File: config.mk
export PLATFORM = ihp-sg13g2
export DESIGN_NAME = sub9bit
export DESIGN_NICKNAME = d
export VERILOG_FILES = /design/src/rtl/bldc_pkg.sv /design/src/rtl/sub9bit_core.sv /design/src/rtl/sub9bit.sv
export SDC_FILE = /design/constraint.sdc
export NUM_CORES = 1
export LEC_CHECK = 0
export ABC_AREA = 1
export ABC_CLOCK_PERIOD_IN_PS = 3500
export BUFFER_PORTS_ARGS = -buffer_cell sg13g2_buf_2
export CORE_AREA = 20 20 83 86
export CTS_CLUSTER_SIZE = 8
export DETAILED_ROUTE_END_ITERATION = 8
export DIE_AREA = 0 0 103 106
export PLACE_DENSITY = 0.67
export SETUP_SLACK_MARGIN = 0.1
export SLEW_MARGIN = 25
export SYNTH_ARGS = -nofsm -noshare
export SYNTH_HDL_FRONTEND = slang
export SYNTH_HIERARCHICAL = 1
export SYNTH_SLANG_ARGS = --single-unit
File: constraint.sdc
create_clock -name clk -period 3.5 [get_ports clk]
set_clock_uncertainty 0.05 [all_clocks]
set_input_delay 1.05 -clock clk [delete_from_list [all_inputs] [get_ports clk]]
set_output_delay 1.05 -clock clk [all_outputs]
set_load 0.1 [all_outputs]
File: src/rtl/bldc_pkg.sv
// Shared definitions for the BLDC controller datapath.
//   DATA_W : default operand/result width for the arithmetic blocks
//   data_t : one DATA_W-bit data word
package bldc_pkg;

  localparam int DATA_W = 9;

  typedef logic [DATA_W-1:0] data_t;

endpackage : bldc_pkg

File: src/rtl/sub9bit_core.sv
// Combinational ripple-carry adder: {c_out, r} = a + beff + ci.
// Ports:
//   a, beff  : WIDTH-bit operands (beff is already inverted for subtraction)
//   ci       : carry-in into bit 0
//   r        : WIDTH-bit sum
//   c_msb_in : carry into the most significant bit (used for overflow)
//   c_out    : carry out of the most significant bit
module sub9bit_core
  import bldc_pkg::*;
#(
  parameter int WIDTH = DATA_W
) (
  input  logic [WIDTH-1:0] a,
  input  logic [WIDTH-1:0] beff,
  input  logic             ci,
  output logic [WIDTH-1:0] r,
  output logic             c_msb_in,
  output logic             c_out
);

  // c[i] is the carry into bit i; c[WIDTH] is the carry out of the MSB.
  logic [WIDTH:0] c;

  assign c[0] = ci;

  for (genvar i = 0; i < WIDTH; i++) begin : g_bit
    assign r[i]   = a[i] ^ beff[i] ^ c[i];
    assign c[i+1] = (a[i] & beff[i]) | (c[i] & (a[i] ^ beff[i]));
  end

  assign c_msb_in = c[WIDTH-1];
  assign c_out    = c[WIDTH];

endmodule : sub9bit_core

File: src/rtl/sub9bit.sv
// Registered WIDTH-bit two's-complement adder/subtractor (ADSU-style).
//   ADD=1 : S = A + B + CI, CO = carry-out
//   ADD=0 : S = A - B - ~CI, CI/CO are active-low borrow-in/borrow-out
//   OFL   : signed overflow, carry into MSB xor carry out of MSB
// Ports:
//   clk, rst   : clock, synchronous active-high reset
//   in_vld     : operands valid this cycle (capture enable)
//   A, B       : operands
//   CI, ADD    : carry/borrow-in, mode select
//   S, CO, OFL : registered result, carry/borrow-out, overflow
//   out_vld    : S/CO/OFL were loaded by the previous cycle's in_vld
// Handshake: valid-only, no ready. A set of operands is taken on every rising
// edge where in_vld=1 and rst=0; its result is presented one cycle later with
// out_vld=1 for exactly that cycle. Without in_vld the result registers hold.
module sub9bit
  import bldc_pkg::*;
#(
  parameter int WIDTH = DATA_W
) (
  input  logic             clk,
  input  logic             rst,
  input  logic             in_vld,
  input  logic [WIDTH-1:0] A,
  input  logic [WIDTH-1:0] B,
  input  logic             CI,
  input  logic             ADD,
  output logic [WIDTH-1:0] S,
  output logic             CO,
  output logic             OFL,
  output logic             out_vld
);

  logic [WIDTH-1:0] beff;
  logic [WIDTH-1:0] r;
  logic             c_msb_in;
  logic             c_out;

  // Subtraction is A + ~B + CI, so CI=1 means "no borrow in".
  assign beff = ADD ? B : ~B;

  sub9bit_core #(
    .WIDTH (WIDTH)
  ) u_core (
    .a        (A),
    .beff     (beff),
    .ci       (CI),
    .r        (r),
    .c_msb_in (c_msb_in),
    .c_out    (c_out)
  );

  always_ff @(posedge clk) begin
    if (rst) begin
      S       <= '0;
      CO      <= 1'b0;
      OFL     <= 1'b0;
      out_vld <= 1'b0;
    end else begin
      out_vld <= in_vld;
      if (in_vld) begin
        S   <= r;
        CO  <= c_out;
        OFL <= c_msb_in ^ c_out;
      end
    end
  end

endmodule : sub9bit

==> results.py, run 1 <==
metrics = {
    "status": {
        "status": "finished, final reports clean",
    },
    "setup_path": {
        "crit_fanout": 4,
        "worstPathRequired_ns": 3.49,
        "endpoint_kind": "flip-flop",
        "crit_arrival_ns": 2.44,
        "path_class": "primary input to flip-flop",
        "cp-start-kind": "primary input",
    },
    "floorplan": {
        "die_h_um": 106,
        "tap_cells": 0,
        "die_w_um": 103,
        "ios": 35,
        "rows": 16,
        "core_area_sq_um": 3770,
        "start_util_pct": 43.0,
        "die_area_sq_um": 10900,
    },
    "synthesis": {
        "synth_comb_area_leader": "XOR/XNOR gates",
        "synthXorXnorAreaFrac_pct": 23.2,
        "ys_seq_area_share_pct": 36.2,
        "yosysTopAreaCell": "dfrbpq_1",
        "ys_types": 15,
        "netlist_area_sq_um": 1620,
        "yosys_warnings": 4,
        "ys_seq_elements": 12,
        "synth.mux.area_fraction_pct": 0,
        "synth_compound_area_share_pct": 12.8,
        "syn_area_per_cell_sq_um": 14.8,
        "yosysTopAreaCellShare_pct": 36.2,
        "synthCells": 110,
        "synth_area_leaders": "dfrbpq_1 36%, xor2_1 13%, xnor2_1 9.8%",
        "synth-simple-area-share_pct": 17.3,
    },
    "power": {
        "power.density_nw_per_um2": 197,
        "vdd_drop_max_v": 0.00108,
        "power.leakage_nw": 118,
        "p_total_mw": 0.394,
    },
    "placed_design": {
        "gp_congestion": 0.503,
        "hpwlAfterDp_mm": 2.44,
        "portBuffers": 34,
    },
    "timing": {
        "maxSlewViolCount": 0,
        "fmax_ghz": 0.407,
        "relSlewSlack_pct": 91.1,
        "rsz0062_at_grt": "false",
        "setup_viol": 0,
        "worst_slew_pin_slew_ns": 0.224,
        "setup_tns_ns": 0,
        "drv_fanout": 0,
        "period_needed_ns": 2.46,
        "final.period_utilization_pct": 70.2,
        "hold_violations": 0,
    },
    "global_routing": {
        "grt.total_usage_pct": 3.89,
        "grt_max_degree": 9,
        "overflow": 0,
        "antenna_found_initial": 0,
        "grt_pass1_vias": 792,
        "grt_pass1_wl_mm": 4.67,
    },
    "detailed_routing": {
        "antenna_left": 0,
        "route.detailed.drc": 0,
        "vias_per_cell": 4.60,
        "routed-wl-metal4_um": 0,
        "vias": 731,
        "wl_mm": 2.82,
        "drt_iter0_drc": 37,
        "metal2_length_mm": 1.66,
        "routedWlPerCell_um": 17.8,
        "metal3WireLength_mm": 1.16,
        "topRoutingLayerUsed": "Metal3",
        "dr.pass1.iters": 4,
    },
    "cts": {
        "cts_resized": 0,
        "cts.sink_count": 12,
        "cts_tree": "built",
        "insertion_delay_ns": 0.16,
        "clockRootBuffer": "buf_2",
        "h-tree-depth": 1,
        "clk_pin_slew_ns": 0.06,
        "postCtsSetupBuffers": 0,
        "postCtsHoldBufs": 0,
        "cts_buffers": 3,
        "clockBufferDepth": 2,
    },
    "cells_and_area": {
        "layout_common_cells": "37 x buf_2, 15 x xor2_1, 14 x nand2_1",
        "diodes": 0,
        "layout-drive-gt1-share_pct": 33.3,
        "final_common_cell": "buf_2",
        "fillers": 237,
        "layout.nets": 184,
        "syn2layout_area_growth_pct": 22.9,
    },
    "flow_run": {
        "maxCapViolCount": 0,
    },
    "hold_path": {
        "min_path_type": "flip-flop to flip-flop",
    },
}
sequential cells by signal, summed over array words and instances (netlist names):
register and flops:
out_vld 1, S 9, OFL 1, CO 1
critical path, stage by stage:
cell and delay (ns):
buf_2 0.08, xnor2_1 0.12, nor2_2 0.07, o21ai_1 0.09
nand2_1 0.06, nand2_2 0.06, nand2_2 0.04, nand2_2 0.06
nand2_2 0.04, nand2_2 0.06, nand2_2 0.04, nand2_2 0.06
nand2_2 0.04, nand2_2 0.06, nand2_2 0.04, nand2_2 0.06
nand2_2 0.04, nand2_2 0.06, nand2_1 0.04, nand2_1 0.08
xnor2_1 0.11, a21oi_1 0.07
where the power goes:
part           switching, mW  internal [mW]  total, mW
Clock                 0.0258         0.0171     0.0431
Sequential           0.00444          0.201      0.206
Combinational         0.0985         0.0465      0.145
Total                  0.129          0.265      0.394
stage by stage:
stage                     setup slack, ns  util (%)  hold WS (ns)  instances  cell area [sq um]
after floorplan                      1.03         -         0.543        121               1700
after global placement              0.916      52.2         0.261        156               1970
after detailed placement            0.868      52.2         0.264        156               1970
after CTS                            1.04      52.9         0.285        159               2000
after global routing                0.871      52.9         0.306        159               2000
final                                1.04      52.9         0.278        159               2000
cell type report:
cell class,instances,area [sq um],share of cell area (%)
Timing Repair Buffer,39,345,17.3
Multi-Input combinational cell,80,867,43.5
Clock buffer,3,27.2,1.36
Inverter,13,81.6,4.09
Sequential cell,12,588,29.5
Tie cell,12,87.1,4.36
cell usage after synthesis, drive strengths merged:
cell	number
buf	4
o21ai	12
dfrbpq	12
a21oi	11
nand2	27
xor2	15
xnor2	11
tiehi	1
nand3	1
nor2	1
inv	13
nor2b	2
routing by layer:
layer | track usage (%) | vias up
Metal3 | 5.79 | 0
Metal4 | 0 | 0
Metal5 | 0 | -
Metal2 | 10.5 | 295
Metal1 | - | 436
path summary, 6_finish.rpt:
kind                            slack (ns)  depth (start not counted)         startpoint           endpoint
worst min register to register        0.28                          2  S[0]$_SDFFE_PP0P_  S[0]$_SDFFE_PP0P_
worst max register to register        2.98                          2   OFL$_SDFFE_PP0P_   OFL$_SDFFE_PP0P_
worst max-delay path                  1.04                         22                ADD   OFL$_SDFFE_PP0P_
worst min-delay path                  0.28                          2  S[0]$_SDFFE_PP0P_  S[0]$_SDFFE_PP0P_
logic make-up (layout without fill, tap and decap cells):
| group | Yosys count | after routing |
|---|---|---|
| AO/OA/AOI/OAI | 23 | 23 |
| flip-flops | 12 | 12 |
| XOR/XNOR | 26 | 26 |
| AND/OR/NAND/NOR | 31 | 31 |
| other | 1 | 12 |
| buffers and inverters | 17 | 55 |
Power figures use the tool's default switching activity.
==> run 2, diff against run 1 <==
--- a/config.mk
+++ b/config.mk
@@ -5,14 +5,14 @@
 export SDC_FILE = /design/constraint.sdc
 export NUM_CORES = 1
 export LEC_CHECK = 0
-export ABC_AREA = 1
-export ABC_CLOCK_PERIOD_IN_PS = 3500
+export ABC_AREA = 0
+export ABC_CLOCK_PERIOD_IN_PS = 2000
 export BUFFER_PORTS_ARGS = -buffer_cell sg13g2_buf_2
-export CORE_AREA = 20 20 83 86
+export CORE_MARGIN = 20
+export CORE_UTILIZATION = 48
 export CTS_CLUSTER_SIZE = 8
 export DETAILED_ROUTE_END_ITERATION = 8
-export DIE_AREA = 0 0 103 106
-export PLACE_DENSITY = 0.67
+export PLACE_DENSITY = 0.77
 export SETUP_SLACK_MARGIN = 0.1
 export SLEW_MARGIN = 25
 export SYNTH_ARGS = -nofsm -noshare
==> constraint.sdc (replaced) <==
create_clock -name clk -period 2 [get_ports clk]
set_clock_uncertainty 0.05 [all_clocks]
set_input_delay 0.6 -clock clk [delete_from_list [all_inputs] [get_ports clk]]
set_output_delay 0.6 -clock clk [all_outputs]
set_load 0.1 [all_outputs]
==> run 2 against run 1 <==
  * Register-to-register slack worse by 1.5 ns
  * Global-route usage is 0.88 points higher
  * Clock power is 75% higher
  * Count of clock-buffer cells in the layout stayed put
  * Final cell count is 23% higher
  * Worst setup slack worse by 0.91 ns
==> results.py, run 2 <==
metrics = {
    "timing": {
        "fmax_ghz": 0.535,
        "hold_ws_ns": 0.264,
        "drv_fanout": 0,
        "rsz0062_at_grt": "true",
        "final.period_utilization_pct": 93.4,
        "relSlewSlack_pct": 91.3,
        "maxSlewViolCount": 0,
        "period_needed_ns": 1.87,
        "hold_violations": 0,
        "setup_viol": 0,
        "worst_slew_pin_slew_ns": 0.219,
    },
    "floorplan": {
        "die_area_sq_um": 10500,
        "ios": 35,
        "die_h_um": 103,
        "tap_cells": 0,
        "rows": 15,
        "core_area_sq_um": 3540,
        "start_util_pct": 53.2,
        "die_w_um": 103,
    },
    "power": {
        "power.leakage_nw": 79.0,
        "power.density_nw_per_um2": 312,
        "p_total_mw": 0.769,
        "vdd_drop_max_v": 0.00180,
    },
    "synthesis": {
        "yosysTopAreaCell": "dfrbpq_1",
        "synth-main-ff-cell": "dfrbpq_1",
        "ys_types": 27,
        "syn_area_per_cell_sq_um": 14.7,
        "yosysTopAreaCellShare_pct": 31.2,
        "netlist_area_sq_um": 1880,
        "yosys_warnings": 4,
        "ys_seq_area_share_pct": 31.2,
        "synth_area_leaders": "dfrbpq_1 31%, xnor2_1 20%, a21oi_2 6.2%",
        "synthCells": 128,
        "yosysMostFrequentCell": "xnor2_1",
        "ys_top_cells_by_count": "26 x xnor2_1, 13 x nand2_1, 12 x dfrbpq_1",
        "ys_seq_elements": 12,
    },
    "setup_path": {
        "r2r_end": "S[2]$_SDFFE_PP0P_",
        "cp-start-kind": "primary input",
        "crit_end": "OFL$_SDFFE_PP0P_",
        "cp-startpoint": "ADD",
        "crit_arrival_ns": 1.87,
        "path_class": "primary input to flip-flop",
        "worstPathRequired_ns": 2.00,
        "rrSetupSlack_ns": 1.47,
        "endpoint_kind": "flip-flop",
        "crit_fanout": 6,
        "ff2ff_path_depth": 2,
        "r2r_start": "S[2]$_SDFFE_PP0P_",
    },
    "status": {
        "status": "finished, final reports clean",
    },
    "detailed_routing": {
        "routedWlPerCell_um": 19.4,
        "routed-wl-metal4_um": 126,
        "vias": 1019,
        "antenna_left": 0,
        "topRoutingLayerUsed": "Metal4",
        "wl_mm": 3.79,
        "route.detailed.drc": 0,
        "dr.pass1.iters": 4,
        "drt_iter0_drc": 81,
        "metal2_length_mm": 2.08,
        "metal3WireLength_mm": 1.59,
        "vias_per_cell": 5.23,
    },
    "cells_and_area": {
        "largest_reg_flops": 9,
        "final_common_cell": "buf_2",
        "layout.nets": 220,
        "layout_common_cells": "37 x buf_2, 26 x xnor2_1, 21 x buf_1",
        "layout-drive-gt1-share_pct": 26.7,
        "diodes": 0,
        "syn2layout_area_growth_pct": 30.9,
        "fillers": 193,
        "largest-register": "S",
    },
    "cts": {
        "cts_tree": "built",
        "clockRootBuffer": "buf_2",
        "clockBufferDepth": 2,
        "insertion_delay_ns": 0.16,
        "clk_pin_slew_ns": 0.06,
        "postCtsHoldBufs": 0,
        "h-tree-depth": 1,
        "cts.sink_count": 12,
        "cts_buffers": 3,
    },
    "placed_design": {
        "portBuffers": 34,
        "gp_congestion": 0.513,
        "hpwlAfterDp_mm": 3.17,
    },
    "global_routing": {
        "grt_max_degree": 9,
        "grt.total_usage_pct": 4.77,
        "antenna_found_initial": 0,
        "grt_pass1_wl_mm": 5.75,
        "overflow": 0,
        "grt_pass1_vias": 1024,
    },
    "flow_run": {
        "maxCapViolCount": 0,
    },
    "hold_path": {
        "min_path_type": "flip-flop to flip-flop",
    },
}
run 2: changes by cell type in the layout (fill, tap and decap cells not counted), sizes merged, moves of 5 or more:
cell,delta
nand2b,+10
nand2,-13
buf,+18
xor2,-13
and2,+5
nor2,+6
xnor2,+15
inv,-10
run 2: logic make-up (layout without fill, tap and decap cells):
| kind of cell | count (synthesis) | in the layout | synth area share (%) |
|---|---|---|---|
| compound gates | 28 | 28 | 16.7 |
| other cells | 1 | 12 | 0.385 |
| buf+inv | 7 | 63 | 4.91 |
| simple gates | 52 | 52 | 25.2 |
| xor+xnor | 28 | 28 | 21.6 |
| flops | 12 | 12 | 31.2 |
run 2: area by class of cell:
class | instances | area [sq um] | area share [%]
clock buffers | 3 | 27.2 | 1.10
repair buffers | 57 | 530 | 21.5
tie cells | 12 | 87.1 | 3.53
multi-input cells | 108 | 1220 | 49.4
flip-flops and latches | 12 | 588 | 23.8
inverters | 3 | 16.3 | 0.662
run 2: metal layers:
layer   up-vias  global-route usage [%]
Metal4        0                       0
Metal1      558                       -
Metal5        -                       0
Metal2      436                    12.5
Metal3       25                    7.29
run 2: report_power, final:
part,internal [mW],switching [mW]
clock network,0.0300,0.0454
registers,0.358,0.00799
logic,0.121,0.207
total,0.509,0.260
run 2: per-stage QoR:
stage                     cell area, sq um  util, %  instances  setup TNS [ns]  setup WS, ns
after floorplan                       1980        -        139               0        0.0461
after global placement                2330     65.7        187         -0.0135       -0.0135
after detailed placement              2330     65.7        187          -0.244       -0.0918
after CTS                             2380     67.2        192               0         0.129
after global routing                  2470     69.7        195               0        0.0443
final                                 2470     69.7        195               0         0.132
run 2: critical path: stages:
cell	delay, ns
buf_16	0.06
buf_8	0.07
xnor2_1	0.10
a22oi_1	0.13
nand3b_1	0.11
a21o_1	0.14
a22oi_1	0.10
nor4_2	0.07
nand3b_1	0.15
a21o_1	0.17
xnor2_1	0.10
a21oi_1	0.06
run 2: worst min-delay path by stage:
stage	startpoint	to	slack (ns)	cells past startpoint
final	S[8]$_SDFFE_PP0P_	S[8]$_SDFFE_PP0P_	0.26	2
after global routing	S[8]$_SDFFE_PP0P_	S[8]$_SDFFE_PP0P_	0.28	2
after CTS	S[8]$_SDFFE_PP0P_	S[8]$_SDFFE_PP0P_	0.27	2
after detailed placement	S[8]$_SDFFE_PP0P_	S[8]$_SDFFE_PP0P_	0.25	2
after global placement	CO$_SDFFE_PP0P_	CO$_SDFFE_PP0P_	0.24	2
after floorplan	CO$_SDFFE_PP0P_	CO$_SDFFE_PP0P_	0.50	2
run 2: what timing repair did:
action / 4_1_cts / 5_1_grt
gates resized for setup: 3 / 5
hold endpoints to repair: 0 / 0
setup endpoints to repair: 1 / 5
pin swaps: 5 / 9
setup buffers: 2 / 3
==> run 3, diff against run 2 <==
--- a/config.mk
+++ b/config.mk
@@ -9,10 +9,10 @@
 export ABC_CLOCK_PERIOD_IN_PS = 2000
 export BUFFER_PORTS_ARGS = -buffer_cell sg13g2_buf_2
 export CORE_MARGIN = 20
-export CORE_UTILIZATION = 48
+export CORE_UTILIZATION = 30
 export CTS_CLUSTER_SIZE = 8
 export DETAILED_ROUTE_END_ITERATION = 8
-export PLACE_DENSITY = 0.77
+export RECOVER_POWER = 100
 export SETUP_SLACK_MARGIN = 0.1
 export SLEW_MARGIN = 25
 export SYNTH_ARGS = -nofsm -noshare
==> run 3 against run 2 <==
  * Non-clock buffer count shrank 2
  * Combinational power shrank 6.1%
  * Sequential share of layout area grew 0.65 points
  * Register-to-register slack is essentially flat
  * Flip-flop and latch count is the same
  * Via count shrank 6.2%
  * Final cell count shrank 1.0%
  * Clock power grew 34%
==> results.py, run 3 (synthesis results as in run 2) <==
metrics = {
    "cts": {
        "cts_tree": "built",
        "insertion_delay_ns": 0.17,
        "cts.sink_count": 12,
        "clockBufferDepth": 2,
        "clockRootBuffer": "buf_4",
        "h-tree-depth": 1,
        "cts_buffers": 3,
        "clk_pin_slew_ns": 0.04,
    },
    "placed_design": {
        "hpwlAfterDp_mm": 3.12,
        "gp_congestion": 0.505,
        "place_worst_setup_slack_ns": -0.0312,
        "portBuffers": 34,
        "placed_cell_area_sq_um": 2330,
    },
    "hold_path": {
        "hp-start": "CO$_SDFFE_PP0P_",
        "min_path_type": "flip-flop to flip-flop",
    },
    "timing": {
        "rsz0062_at_grt": "true",
        "worst_slew_pin_slew_ns": 0.426,
        "period_needed_ns": 1.83,
        "hold_violations": 0,
        "fmax_ghz": 0.547,
        "relSlewSlack_pct": 83.0,
        "drv_fanout": 0,
        "hold_ws_ns": 0.255,
        "final.period_utilization_pct": 91.5,
        "maxSlewViolCount": 0,
        "setup_viol": 0,
        "setup_ws_ns": 0.171,
    },
    "setup_path": {
        "endpoint_kind": "flip-flop",
        "path_class": "primary input to flip-flop",
        "crit_fanout": 6,
        "critPathSlowestCell": "nor4_1",
        "crit_family": "compound AO/OA/AOI/OAI gates",
        "crit_buf_inv": 1,
        "cpPeakStageDelay_ns": 0.17,
        "crit_arrival_ns": 1.83,
        "worstPathRequired_ns": 2.00,
        "path_cells": "buf_16 -> xnor2_1 -> a21oi_1 -> nor3_1 -> a21o_1 -> a22oi_1 -> nor4_1 -> nand3b_1 -> a21o_1 -> xnor2_1 -> a21oi_1",
        "cp-start-kind": "primary input",
        "cp-startpoint": "ADD",
        "r2r_start": "S[4]$_SDFFE_PP0P_",
    },
    "cells_and_area": {
        "layout-drive-gt1-share_pct": 17.6,
        "final_cell_area_sq_um": 2400,
        "layout_common_cells": "30 x buf_1, 26 x xnor2_1, 23 x buf_2",
        "final_common_cell": "buf_1",
        "syn2layout_area_growth_pct": 27.5,
        "largest-register": "S",
        "largest_reg_flops": 9,
        "diodes": 0,
        "layout.nets": 218,
    },
    "detailed_routing": {
        "drt_iter0_drc": 37,
        "dr.pass1.iters": 4,
        "vias_per_cell": 4.95,
        "route.detailed.drc": 0,
        "antenna_left": 0,
        "routedWlPerCell_um": 18.2,
        "vias": 956,
        "wl_mm": 3.51,
    },
    "global_routing": {
        "antenna_found_initial": 0,
        "grt.total_usage_pct": 3.48,
        "grt_pass1_wl_mm": 5.58,
        "grt_pass1_vias": 1028,
        "overflow": 0,
        "grt_max_degree": 9,
    },
    "power": {
        "p_clk_share_pct": 13.0,
        "intPower_mw": 0.526,
        "switching_power_mw": 0.251,
        "vdd_drop_max_v": 0.00195,
        "combPwrFrac_pct": 39.6,
        "power.density_nw_per_um2": 324,
        "power.leakage_nw": 231,
        "p_sw_share_pct": 32.3,
        "seqPwrFrac_pct": 47.4,
    },
    "flow_run": {
        "maxCapViolCount": 0,
    },
    "floorplan": {
        "die_h_um": 119,
        "core_area_sq_um": 5950,
        "tap_cells": 0,
        "die_w_um": 119,
        "die_area_sq_um": 14200,
        "rows": 20,
        "ios": 35,
        "start_util_pct": 31.6,
    },
    "status": {
        "status": "finished, final reports clean",
    },
}
run 3: cell types whose count changed in the layout (fill, tap and decap cells not counted), sizes merged:
| cell | before | now |
|---|---|---|
| buf | 60 | 58 |
run 3: worst register-to-register path, stage by stage (launching register included):
cell and delay, ns:
dfrbpq_1 0.19, nand2b_1 0.06, a21oi_1 0.08
run 3: path summary, 6_finish.rpt:
check | to | slack, ns | cells after the start
worst max-delay path | OFL$_SDFFE_PP0P_ | 0.17 | 11
worst min-delay path | CO$_SDFFE_PP0P_ | 0.25 | 2
worst max register to register | S[4]$_SDFFE_PP0P_ | 1.48 | 2
worst min register to register | CO$_SDFFE_PP0P_ | 0.25 | 2
run 3: per-stage QoR:
stage / cells / power (mW) / setup TNS (ns) / util [%]
6_report: 193 / 0.777 / 0 / 40.3
5_1_grt: 193 / 0.816 / 0 / 40.3
4_1_cts: 190 / 0.787 / 0 / 39.9
3_5_place_dp: 187 / 0.686 / -0.0332 / 39.2
3_3_place_gp: 187 / 0.684 / -0.0123 / 39.2
2_1_floorplan: 139 / 0.615 / 0 / -
run 3: layout make-up:
class | count | area, sq um
tie cells | 12 | 87.1
repair buffers | 55 | 495
fillers | 395 | 3550
inverters | 3 | 16.3
flip-flops and latches | 12 | 588
clock buffers | 3 | 43.5
multi-input cells | 108 | 1170
run 3: what timing repair did:
action | CTS | global route
setup endpoints to repair | 0 | 3
hold buffers | 0 | 0
setup buffers | 0 | 3
gates resized for setup | 0 | 5
run 3: power by group through the flow:
| stage | clock network (mW) | registers [mW] | logic (mW) |
|---|---|---|---|
| after floorplan | 0 | 0.465 | 0.149 |
| after global placement | 0 | 0.372 | 0.312 |
| after detailed placement | 0 | 0.373 | 0.313 |
| after CTS | 0.104 | 0.369 | 0.314 |
| after global routing | 0.112 | 0.371 | 0.333 |
| final | 0.101 | 0.368 | 0.308 |
run 3: per-layer routing:
layer / vias to the layer above / track usage, % / wire, um
Metal1: 553 / - / -
Metal2: 401 / 8.30 / 1860
Metal3: 2 / 5.89 / 1650
Metal4: 0 / 0 / 2
Metal5: - / 0 / 0
